`src/rtl/icache_refill_unit.sv`:
```
// Instruction-cache line refill: one AXI read burst per miss, with early-restart
// forwarding of the first beat and abort (flush) handling that drains the burst.
module icache_refill_unit #(
    parameter int BLOCK_SIZE     = 16,
    parameter int AXI_DATA_WIDTH = 32,
    parameter int PALEN          = 32,
    parameter int WRAP_BURST     = 0
) (
    input  logic                        clk,
    input  logic                        a_rst_n,
    input  logic                        abort_i,
    input  logic                        req_valid_i,
    output logic                        req_ready_o,
    input  logic [PALEN-1:0]            req_paddr_i,
    input  logic                        req_uncache_i,
    output logic                        ar_valid_o,
    input  logic                        ar_ready_i,
    output logic [PALEN-1:0]            ar_addr_o,
    output logic [7:0]                  ar_len_o,
    output logic [2:0]                  ar_size_o,
    output logic [1:0]                  ar_burst_o,
    input  logic                        r_valid_i,
    output logic                        r_ready_o,
    input  logic [AXI_DATA_WIDTH-1:0]   r_data_i,
    input  logic [1:0]                  r_resp_i,
    input  logic                        r_last_i,
    output logic                        first_valid_o,
    output logic [AXI_DATA_WIDTH-1:0]   first_data_o,
    output logic                        rsp_valid_o,
    input  logic                        rsp_ready_i,
    output logic [BLOCK_SIZE*8-1:0]     rsp_line_o,
    output logic                        rsp_uncache_o,
    output logic                        rsp_err_o
);
    localparam int BEATS = BLOCK_SIZE * 8 / AXI_DATA_WIDTH;
    localparam int BOFS  = $clog2(AXI_DATA_WIDTH / 8);
    localparam int LOFS  = $clog2(BLOCK_SIZE);
    localparam int SW    = $clog2(BEATS);

    typedef enum logic [2:0] {IDLE, AR, R, DRAIN, RSP} state_t;

    state_t                                r_state;
    logic [PALEN-1:0]                      r_paddr;
    logic                                  r_uncache;
    logic                                  r_err;
    logic                                  r_first;
    logic                                  r_abort_seen;
    logic [SW-1:0]                         r_slot;
    logic [BEATS-1:0][AXI_DATA_WIDTH-1:0]  r_line;
    logic                                  w_rhs;
    logic                                  w_unused;

    assign w_rhs    = r_valid_i & r_ready_o;
    assign w_unused = ^{r_resp_i[0], r_paddr[1:0]};

    assign req_ready_o   = (r_state == IDLE) & ~abort_i;
    assign ar_valid_o    = (r_state == AR);
    assign r_ready_o     = (r_state == R) | (r_state == DRAIN);
    assign rsp_valid_o   = (r_state == RSP);
    assign first_valid_o = (r_state == R) & r_first & r_valid_i & ~abort_i;
    assign first_data_o  = r_data_i;
    assign rsp_line_o    = r_line;
    assign rsp_uncache_o = r_uncache;
    assign rsp_err_o     = r_err;

    // AR fields depend only on latched request state, so they stay stable until handshake.
    always_comb begin
        ar_addr_o  = r_paddr & {{(PALEN-LOFS){1'b1}}, {LOFS{1'b0}}};
        ar_len_o   = 8'(BEATS - 1);
        ar_size_o  = 3'(BOFS);
        ar_burst_o = 2'b01;
        if (r_uncache) begin
            ar_addr_o = {r_paddr[PALEN-1:2], 2'b00};
            ar_len_o  = 8'd0;
            ar_size_o = 3'b010;
        end else if (WRAP_BURST != 0) begin
            ar_addr_o  = r_paddr & {{(PALEN-BOFS){1'b1}}, {BOFS{1'b0}}};
            ar_burst_o = 2'b10;
        end
    end

    always_ff @(posedge clk or negedge a_rst_n) begin
        if (!a_rst_n) begin
            r_state      <= IDLE;
            r_paddr      <= '0;
            r_uncache    <= 1'b0;
            r_err        <= 1'b0;
            r_first      <= 1'b0;
            r_abort_seen <= 1'b0;
            r_slot       <= '0;
            r_line       <= '0;
        end else begin
            case (r_state)
                IDLE: if (req_valid_i && req_ready_o) begin
                    r_paddr      <= req_paddr_i;
                    r_uncache    <= req_uncache_i;
                    r_err        <= 1'b0;
                    r_abort_seen <= 1'b0;
                    // Critical-word-first: the wrap burst returns the missed word first.
                    r_slot       <= (WRAP_BURST != 0 && !req_uncache_i) ?
                                    req_paddr_i[LOFS-1:BOFS] : '0;
                    r_state      <= AR;
                end
                AR: begin
                    if (abort_i) r_abort_seen <= 1'b1;
                    if (ar_ready_i) begin
                        r_first <= 1'b1;
                        r_state <= (r_abort_seen || abort_i) ? DRAIN : R;
                    end
                end
                R: begin
                    if (w_rhs) begin
                        r_line[r_slot] <= r_data_i;
                        r_slot         <= r_slot + 1'b1;
                        r_first        <= 1'b0;
                        if (r_resp_i[1]) r_err <= 1'b1;
                        if (r_last_i)     r_state <= abort_i ? IDLE : RSP;
                        else if (abort_i) r_state <= DRAIN;
                    end else if (abort_i) begin
                        r_state <= DRAIN;
                    end
                end
                DRAIN: if (w_rhs && r_last_i) r_state <= IDLE;
                RSP:   if (abort_i || rsp_ready_i) r_state <= IDLE;
                default: r_state <= IDLE;
            endcase
        end
    end
endmodule

```
`config.mk`:
```
export PLATFORM = ihp-sg13g2
export DESIGN_NAME = icache_refill_unit
export DESIGN_NICKNAME = d
export VERILOG_FILES = /design/src/rtl/icache_refill_unit.sv
export SDC_FILE = /design/constraint.sdc
export NUM_CORES = 1
export LEC_CHECK = 0
export BUFFER_PORTS_ARGS = -buffer_cell sg13g2_buf_2
export CAP_MARGIN = 20
export CORE_UTILIZATION = 46
export CTS_BUF_LIST = sg13g2_buf_8
export DETAILED_ROUTE_END_ITERATION = 10
export PLACE_DENSITY_LB_ADDON = 0.08
export SLEW_MARGIN = 30
export SYNTH_ARGS = -nofsm -noshare
export SYNTH_HDL_FRONTEND = slang
export SYNTH_SLANG_ARGS = --single-unit
```
`constraint.sdc`:
```
create_clock -name clk -period 1.1 [get_ports clk]
set_input_delay 0.165 -clock clk [delete_from_list [all_inputs] [get_ports clk]]
set_output_delay 0.165 -clock clk [all_outputs]
set_load 0.02 [all_outputs]
```
==> reports/qor.yml, run 1 <==
die_x_um: 200
synth_compound_area_frac: 0.0129
power_leakage_uw: 0.781
register_area_sq_mm: 0.00818
outcome: "complete, but fails checks"
fin_crit_sh: 1.06
clock_latency_ps: 300
clkSinkCount: 167
cts_tree: "done"
critical_path_required_ps: 940
nWellTaps: 0
min_from: "req_paddr_i[30]"
switching_power_uw: 5710
worstSetupEndpoint: "first_valid_o"
multi_input_area_sq_mm: 0.00345
muxShareOfSynthArea: 0.230
synth_comb_area_leader: "multiplexers"
root_buffer: "buf_8"
yosysTopAreaCellShare: 0.652
io_buffers: 270
dp_hpwl_um: 21600
regToRegStartpoint: "r_state[1]"
layout-drive-gt1-share: 0.477
hold_depth: 2
finalHoldViolations: 0
crit_type: "flip-flop to output port"
antenna_cells: 0
power.clock.fraction: 0.215
power.density_mw_per_mm2: 1420
start_kind: "flip-flop"
skew_ps: 6.00
die_y_um: 200
grt_max_degree: 17
slew_headroom: 0.909
yosys_warnings: 1
crit_start: "r_state[1]"
max_freq_mhz: 857
wire_per_inst_um: 33.3
drv_slew: 0
cts_htree_levels: 5
ir_drop_uv: 15200
core_sq_mm: 0.0268
vias: 4473
rows: 43
grt_pass1_vias: 5079
worstMarginPinSlew_ps: 229
synth_top_cell_by_area: "dfrbpq_1"
endpoint_kind: "output port"
num-nets-final: 886
antenna_found_initial: 0
cts.path.max_buffers: 3
synth_area_leaders: "dfrbpq_1 65%, mux2_1 23%, buf_1 4.4%"
synth_seq_area_share: 0.652
cts_hold_buf: 0
setup_viol: 57
drv_cap: 0
grt.overflow.total: 0
dieArea_sq_mm: 0.0401
reg2reg_depth: 7
vias_per_cell: 5.47
syn_to_final_growth_pct: 32.5
clkTransAtPathRegs_ps: 30
synth-simple-area-share: 0.0296
synth-seq-cells: 167
drc: 0
hp-class: "input port to flip-flop"
r2r-end: "rsp_line_o[61]"
critPathMaxFanout: 2
fin_crit_ps: 1170
power_frac_comb: 0.255
synth-main-ff-cell: "dfrbpq_1"
numCtsBuffers: 49
drtAntennaViolNets: 0
synth_xor_xnor_area_share: 0
r2r_slack_ps: -60
swShare: 0.242
p_seq_frac: 0.530
ys_types: 29
syn_inst: 486
syn-cell-area_sq_mm: 0.0125
drt-initial-drc-count: 134
drt_wl_total_um: 27200
pre_cts_slack_ps: -76.2
num_io_pins: 287
syn_area_per_cell_sq_um: 25.8
p_int_uw: 17900
final_util: 0.621
rsz0062_at_grt: "true"
finalPower_uw: 23600
drv_fanout: 1
setup_slack_ps: -66.6
fill_cells: 1275
violations: "fanout limit, setup timing"
place.gp.congestion: 0.634
drtPass1Iterations: 4
grt_pass1_wl_um: 39300
cp.arrival_ps: 1000
grt_usage: 0.0885
start_util: 0.469
-- cells in the final DEF, fill, tap and decap left out, types with 2 or more instances in the layout --
master and count:
a21oi_1 7, buf_8 76, buf_2 289, nor4_2 2, a22oi_1 2, nand2b_1 2, nor2b_1 4, dfrbpq_2 2
tielo 11, nor2_2 3, buf_1 35, nand2b_2 2, buf_4 8, dfrbpq_1 165, tiehi 2, o21ai_1 7
nand2_1 3, nor2_1 5, nor3_1 3, nor2b_2 2, inv_1 14, and2_1 4, mux2_2 2, nand3_1 4
mux2_1 157
-- worst max-delay path: stages, from the launching register on --
cell and delay [ps]:
dfrbpq_1 180, nor2b_2 100, nand3b_1 110, buf_2 110, nor3_2 80, buf_2 120
-- routing by layer --
layer   global-route usage  vias to the layer above  wire length [um]  share of wire
Metal5                   0                        -                 0              0
Metal4                   0                        0               191         0.0070
Metal3               0.153                       28             13100           0.48
Metal2               0.206                     2064             13900           0.51
Metal1                   -                     2381                 -              -
-- worst min-delay path by stage --
stage / to / slack (ps)
2_1_floorplan: rsp_err_o / 240
3_3_place_gp: rsp_err_o / 280
3_5_place_dp: rsp_err_o / 300
4_1_cts: r_paddr[28] / 30
5_1_grt: r_paddr[31] / 20
6_report: r_paddr[30] / 50
-- synthesized netlist by cell type (all sizes together), types with 6 or more instances --
master,count
dfrbpq,167
inv,6
nor2,8
o21ai,7
buf,97
a21oi,7
mux2,159
nor2b,6
-- logic make-up after synthesis --
kind of cell / after synthesis
and+or+nand+nor: 38
buffers and inverters: 103
muxes: 159
AOI/OAI and AO/OA: 17
other: 2
DFF: 167
-- power groups by stage --
stage | logic, uW | registers (uW) | clock network [uW]
finish | 6020 | 12500 | 5070
detailed placement | 6040 | 12600 | 0
CTS | 6090 | 12500 | 5140
global placement | 5960 | 12500 | 0
global route | 6420 | 12700 | 5420
floorplan | 2640 | 13300 | 0
-- what timing repair did --
item / in CTS / in global routing
setup endpoints to repair: 92 / 159
gates resized for setup: 12 / 2
pin swaps: 3 / 1
setup buffers: 6 / 5
gates cloned: 0 / 0
-- stage by stage --
step / hold slack, ps / cells / instance area [sq um] / TNS [ps]
2_1_floorplan: 244 / 497 / 12800 / -8800
5_1_grt: 21.9 / 817 / 16600 / -12130
6_report: 53.0 / 817 / 16600 / -1620
3_3_place_gp: 276 / 751 / 15300 / -346
4_1_cts: 30.2 / 813 / 16600 / -2790
3_5_place_dp: 301 / 751 / 15300 / -1760
-- state kept, by name, summed over array words and instances (netlist names) --
signal	flops
r_paddr	30
r_abort_seen	1
r_first	1
r_slot	2
rsp_uncache_o	1
r_state	3
rsp_line_o	128
rsp_err_o	1
-- final cells by class --
type / instances / area share
clock inverters: 8 / 0.00262
repair buffers: 360 / 0.221
flip-flops and latches: 167 / 0.492
clock buffers: 49 / 0.0695
tie cells: 13 / 0.00567
inverters: 6 / 0.00196
multi-input cells: 214 / 0.207
(Power assumes the default switching activity.)
==> run 2, diff against run 1 <==
Settings changed: CORE_UTILIZATION 46 to 55, RECOVER_POWER from default to 100.
Clock period 1.1 ns to 1.5 ns, I/O delays scaled along.
==> run 2 against run 1 <==
Net effect: the flow finishes with violations (fanout limit); worst setup slack improved by 170 ps; utilization up 7.6 points; combinational power shrank 36%; first-iteration DRC count increased by 5.2%; register-to-register slack better by 200 ps; clock skew increased by 0.63 ps; power down 29%; design area shrank 6.8%; critical path type unchanged; largest cell class unchanged; highest routed layer unchanged.
==> reports/qor.yml, run 2 (synthesis gave the netlist of run 1 again) <==
grt.overflow.total: 0  # unchanged
crit_path_frequent_cell: "buf_1"  # was buf_2
cts_htree_levels: 5  # unchanged
start_util: 0.565  # was 0.469
die_y_um: 186  # was 200 um
drtAntennaViolNets: 0  # unchanged
r2r-end: "rsp_line_o[79]"  # was rsp_line_o[61]
power.density_mw_per_mm2: 1080  # was 1420 mW/mm^2
fin_crit_ps: 1400
route.metal3.wl_um: 11700  # was 13100 um
finalPower_uw: 16700  # was 23600 uW
drtPass1Iterations: 4  # unchanged
cp_slowest_cell: "dfrbpq_2"  # was dfrbpq_1
critPathMaxFanout: 6  # was 2
grt_pass1_wl_um: 38600  # was 39300 um
min_from: "req_valid_i"  # was req_paddr_i[30]
crit_family: "simple AND/OR/NAND/NOR gates"  # unchanged
num-nets-final: 862  # was 886
cpPeakStageDelay_ps: 210  # was 180 ps
finalHoldViolations: 0  # unchanged
setup_viol: 0  # was 57
rows: 39  # was 43
dieArea_sq_mm: 0.0346  # was 0.0401 sq mm
dp.cells: 734  # was 751
whs_ps: 111  # was 53.0 ps
outcome: "complete, but fails checks"  # unchanged
fin_crit_sh: 0.934
drc: 0  # unchanged
worstMarginPinSlew_ps: 296  # was 229 ps
core_sq_mm: 0.0222  # was 0.0268 sq mm
skew_ps: 6.64  # was 6.00 ps
nWellTaps: 0  # unchanged
io_buffers: 270  # unchanged
die_x_um: 186  # was 200 um
fill_cells: 1041  # was 1275
cts.path.max_buffers: 3  # unchanged
drt_wl_total_um: 26400  # was 27200 um
grt_usage: 0.100  # was 0.0885
num_io_pins: 287  # unchanged
grt_pass1_vias: 5072  # was 5079
ir_drop_uv: 9710  # was 15200 uV
final_cell_mix: "256 x buf_1, 166 x dfrbpq_1, 157 x mux2_1, 78 x buf_2, 50 x buf_8"  # was 289 x buf_2, 165 x dfrbpq_1, 157 x mux2_1, 76 x buf_8, 35 x buf_1
vias: 4478  # was 4473
path_cells: "nor2b_2, nand3b_1, buf_1, nor3_1, buf_1"  # was nor2b_2, nand3b_1, buf_2, nor3_2, buf_2
start_kind: "flip-flop"  # unchanged
power_leakage_uw: 0.523  # was 0.781 uW
critical_path_required_ps: 1270  # was 940 ps
root_buffer: "buf_8"  # unchanged
drv_cap: 0  # unchanged
crit_type: "flip-flop to output port"  # unchanged
crit_start: "r_state[1]"  # unchanged
path_buf_inv: 2  # unchanged
violations: "fanout limit"  # was fanout limit, setup timing
numCtsBuffers: 49  # unchanged
cp.arrival_ps: 1180  # was 1000 ps
endpoint_kind: "output port"  # unchanged
hold_end: "rsp_err_o"  # was r_paddr[30]
cts_tree: "done"  # unchanged
metal4_length_um: 227  # was 191 um
rsz0062_at_grt: "false"  # was true
place.gp.congestion: 0.572  # was 0.634
syn_to_final_growth_pct: 23.6  # was 32.5%
mostFrequentLayoutCell: "buf_1"  # was buf_2
wl_metal2_um: 14500  # was 13900 um
wire_per_inst_um: 33.3  # about the same
antenna_found_initial: 0  # unchanged
layout-drive-gt1-share: 0.169  # was 0.477
drv_fanout: 1  # unchanged
hold_depth: 2  # unchanged
slew_headroom: 0.882  # was 0.909
regToRegStartpoint: "r_state[1]"  # unchanged
hp-class: "input port to flip-flop"  # unchanged
largest_register_ffs: 128  # unchanged
grt_max_degree: 17  # unchanged
clkSinkCount: 167  # unchanged
drt-initial-drc-count: 141  # was 134
vias_per_cell: 5.65  # was 5.47
clkTransAtPathRegs_ps: 30  # about the same
antenna_cells: 0  # unchanged
clock_latency_ps: 300  # about the same
max_freq_mhz: 714
dp_hpwl_um: 21200  # was 21600 um
fin_tns_setup_ps: 0  # was -1620 ps
drv_slew: 0  # unchanged
final_util: 0.698  # was 0.621
reg2reg_depth: 7  # unchanged
finalNonFillerCells: 792  # was 817
r2r_slack_ps: 140  # was -60 ps
cp_num_cells: 5  # unchanged
-- run 2: changes by cell type in the layout (fill, tap and decap cells not counted), moves of 3 or more --
cell / before / now
buf_1: 35 / 256
nor2_2: 3 / 0
buf_2: 289 / 78
buf_8: 76 / 50
buf_4: 8 / 1
nor2_1: 5 / 8
-- run 2: report_power, final --
group | internal, uW | switching (uW)
sequential | 8500 | 614
clock | 2400 | 1290
combinational | 1680 | 2200
-- run 2: worst max-delay path by stage --
stage | end | slack, ps
finish | first_valid_o | 100
floorplan | rsp_line_o[0] | 270
global route | rsp_line_o[121] | 20
global placement | rsp_line_o[53] | 180
detailed placement | rsp_line_o[14] | 150
CTS | first_valid_o | 60
-- run 2: area by class of cell --
cell class	count	area, sq um	share of cell area
Sequential cell	167	8180	0.528
Multi-Input combinational cell	214	3400	0.219
Timing Repair Buffer	336	2600	0.168
Clock buffer	49	1160	0.0745
Tie cell	13	94.3	0.00608
Clock inverter	7	38.1	0.00246
Inverter	6	32.7	0.00211
-- run 2: through the flow --
stage | setup slack, ps | instance area (sq um)
CTS | 61.9 | 15900
global route | 21.7 | 15500
detailed placement | 148 | 14700
global placement | 175 | 14700
floorplan | 268 | 12600
finish | 98.5 | 15500
-- run 2: layer usage --
metal	vias up	GRT usage	share of wire
Metal1	2330	-	-
Metal2	2123	0.252	0.55
Metal3	25	0.158	0.44
Metal4	0	0	0.0086
Metal5	-	0	0
-- run 2: what timing repair did --
action	CTS	global route
hold buffers	0	0
pin swaps	1	0
setup buffers	1	1
setup endpoints to repair	1	1
resized for setup	0	1
==> run 3, diff against run 2 <==
Settings changed: ABC_AREA from default to 1, CORE_UTILIZATION 55 to 56.
==> run 3 against run 2 <==
Net effect: the run still ends with fanout limit unresolved; largest power group unchanged; fmax rose by 2.6%; cell count rose by 23%; global-route usage rose by 0.18 points; die area rose by 3.3%; via count rose by 22%; critical path depth fell by 1; non-clock buffer count rose by 18.
==> reports/qor.yml, run 3 <==
cts_resized: 0  # unchanged
max_freq_mhz: 732  # was 714 MHz
place.gp.congestion: 0.609  # was 0.572
yosysTopAreaCellShare: 0.615  # was 0.652
grt_pass1_vias: 5771  # was 5072
yosys_warnings: 1  # unchanged
hp-class: "input port to flip-flop"  # unchanged
cts_htree_levels: 5  # unchanged
fin_crit_ps: 1370  # was 1400 ps
regToRegStartpoint: "r_state[0]"  # was r_state[1]
cts_tree: "done"  # unchanged
path_buf_inv: 1  # was 2
r2r_slack_ps: 160  # was 140 ps
cts_hold_buf: 0  # unchanged
fin_tns_setup_ps: 0  # unchanged
path_cells: "nor3_2, and2_1, and3_1, buf_2"  # was nor2b_2, nand3b_1, buf_1, nor3_1, buf_1
critPathMaxFanout: 7  # was 6
rsz0062_at_grt: "false"  # unchanged
pre_cts_slack_ps: 168  # was 148 ps
core_sq_mm: 0.0232  # was 0.0222 sq mm
ys_types: 24  # was 29
numCtsBuffers: 49  # unchanged
power.density_mw_per_mm2: 1050  # was 1080 mW/mm^2
drt_wl_total_um: 27700  # was 26400 um
cp_slowest_cell: "dfrbpq_1"  # was dfrbpq_2
synth-seq-cells: 167  # unchanged
skew_ps: 6.12  # was 6.64 ps
min_from: "req_uncache_i"  # was req_valid_i
cpPeakStageDelay_ps: 230  # was 210 ps
drv_fanout: 1  # unchanged
slew_headroom: 0.906  # was 0.882
drv_cap: 0  # unchanged
synth_area_leaders: "dfrbpq_1 62%, o21ai_1 9.3%, buf_16 5.1%"  # was dfrbpq_1 65%, mux2_1 23%, buf_1 4.4%
fin_crit_sh: 0.910  # was 0.934
dp_hpwl_um: 22400  # was 21200 um
cp.arrival_ps: 1140  # was 1180 ps
synth_top_cell_by_area: "dfrbpq_1"  # unchanged
clock_latency_ps: 300  # about the same
grt_usage: 0.102  # was 0.100
place_area_sq_mm: 0.0150  # was 0.0147 sq mm
ir_drop_uv: 11800  # was 9710 uV
mostFrequentLayoutCell: "buf_1"  # unchanged
fill_cells: 1173  # was 1041
crit_type: "flip-flop to output port"  # unchanged
start_kind: "flip-flop"  # unchanged
start_util: 0.573  # was 0.565
grt_max_degree: 17  # unchanged
outcome: "complete, but fails checks"  # unchanged
clkTransAtPathRegs_ps: 30  # about the same
drtAntennaViolNets: 0  # unchanged
rows: 40  # was 39
die_y_um: 189  # was 186 um
drv_slew: 0  # unchanged
cts_setup_buffers: 0  # was 1
nWellTaps: 0  # unchanged
num_io_pins: 287  # unchanged
route.metal3.wl_um: 12600  # was 11700 um
antenna_found_initial: 0  # unchanged
final_util: 0.678  # was 0.698
crit_family: "simple AND/OR/NAND/NOR gates"  # unchanged
wire_per_inst_um: 28.3  # was 33.3 um
r2r-end: "rsp_line_o[73]"  # was rsp_line_o[79]
syn_area_per_cell_sq_um: 20.0  # was 25.8 sq um
critical_path_required_ps: 1270  # about the same
clkSinkCount: 167  # unchanged
register_area_sq_mm: 0.00818  # about the same
dieArea_sq_mm: 0.0358  # was 0.0346 sq mm
violations: "fanout limit"  # unchanged
worstMarginPinSlew_ps: 235  # was 296 ps
fin_area_sq_mm: 0.0158  # was 0.0155 sq mm
layout-drive-gt1-share: 0.183  # was 0.169
synth-main-ff-cell: "dfrbpq_1"  # unchanged
multi_input_area_sq_mm: 0.00331  # was 0.00340 sq mm
grt.overflow.total: 0  # unchanged
antenna_cells: 0  # unchanged
synth.most_common_cell: "dfrbpq_1"  # unchanged
io_buffers: 270  # unchanged
cts.path.max_buffers: 3  # unchanged
drc: 0  # unchanged
hold_end: "rsp_uncache_o"  # was rsp_err_o
die_x_um: 189  # was 186 um
finalHoldViolations: 0  # unchanged
num-nets-final: 1048  # was 862
power_leakage_uw: 0.560  # was 0.523 uW
setup_viol: 0  # unchanged
reg2reg_depth: 6  # was 7
whs_ps: 99.7  # was 111 ps
vias: 5470  # was 4478
drt-initial-drc-count: 304  # was 141
synth_seq_area_share: 0.615  # was 0.652
grt_pass1_wl_um: 41500  # was 38600 um
vias_per_cell: 5.59  # was 5.65
syn-cell-area_sq_mm: 0.0133  # was 0.0125 sq mm
final_cell_mix: "279 x buf_1, 167 x dfrbpq_1, 136 x o21ai_1, 97 x nand2_1, 72 x buf_2"  # was 256 x buf_1, 166 x dfrbpq_1, 157 x mux2_1, 78 x buf_2, 50 x buf_8
syn_to_final_growth_pct: 18.5  # was 23.6%
endpoint_kind: "output port"  # unchanged
setup_slack_ps: 134  # was 98.5 ps
wl_metal2_um: 14600  # was 14500 um
drtPass1Iterations: 4  # unchanged
root_buffer: "buf_8"  # unchanged
largest_register_ffs: 128  # unchanged
metal4_length_um: 452  # was 227 um
hold_depth: 3  # was 2
synthTopCellsByCount: "167 x dfrbpq_1, 136 x o21ai_1, 92 x nand2_1"  # was 167 x dfrbpq_1, 157 x mux2_1, 76 x buf_1
syn_inst: 666  # was 486
-- run 3: changes by cell type in the layout (fill, tap and decap cells not counted), sizes merged, moves of 6 or more --
cell	change
nand2	+147
mux2	-129
o21ai	+129
inv	+38
buf	+18
a21oi	-6
-- run 3: where the power goes --
group / switching (uW) / internal [uW]
clock: 1300 / 2400
sequential: 668 / 8470
combinational: 2400 / 1350
-- run 3: layout make-up --
| cell class | count | area share |
|---|---|---|
| Multi-Input combinational cell | 344 | 0.210 |
| Timing Repair Buffer | 354 | 0.173 |
| Clock buffer | 49 | 0.0734 |
| Sequential cell | 167 | 0.519 |
| Tie cell | 13 | 0.00599 |
| Inverter | 44 | 0.0152 |
| Clock inverter | 7 | 0.00242 |
-- run 3: per-stage QoR --
stage | cells | power [uW]
global route | 978 | 17300
CTS | 978 | 17100
detailed placement | 922 | 13400
finish | 978 | 16600
global placement | 922 | 13300
floorplan | 677 | 11700
-- run 3: tightest hold or removal path, stage by stage --
cell and delay [ps]:
buf_2 60, nand2_1 40, o21ai_1 40
-- run 3: layer usage --
metal / vias to the layer above / global-route usage / part of all wire
Metal3: 75 / 0.162 / 0.45
Metal5: - / 0 / 0.00036
Metal4: 4 / 0.000500 / 0.016
Metal1: 2843 / - / -
Metal2: 2548 / 0.255 / 0.53
-- run 3: kinds of logic (layout without fill, tap and decap cells) --
group | count (synthesis) | in the layout | share of synthesized area
mux | 30 | 30 | 0.0409
other cells | 2 | 13 | 0.00109
simple gates | 177 | 177 | 0.116
buf+inv | 153 | 454 | 0.133
flops | 167 | 167 | 0.615
compound gates | 137 | 137 | 0.0935
-- run 3: worst max path at each step --
| stage | slack (ps) | startpoint | to | depth (start not counted) |
|---|---|---|---|---|
| floorplan | 390 | r_state[0] | rsp_line_o[32] | 8 |
| global placement | 220 | r_state[0] | rsp_line_o[112] | 5 |
| detailed placement | 170 | r_state[0] | rsp_line_o[78] | 6 |
| CTS | 100 | r_state[0] | first_valid_o | 4 |
| global route | 10 | r_state[1] | rsp_line_o[73] | 7 |
| finish | 130 | r_state[0] | first_valid_o | 4 |
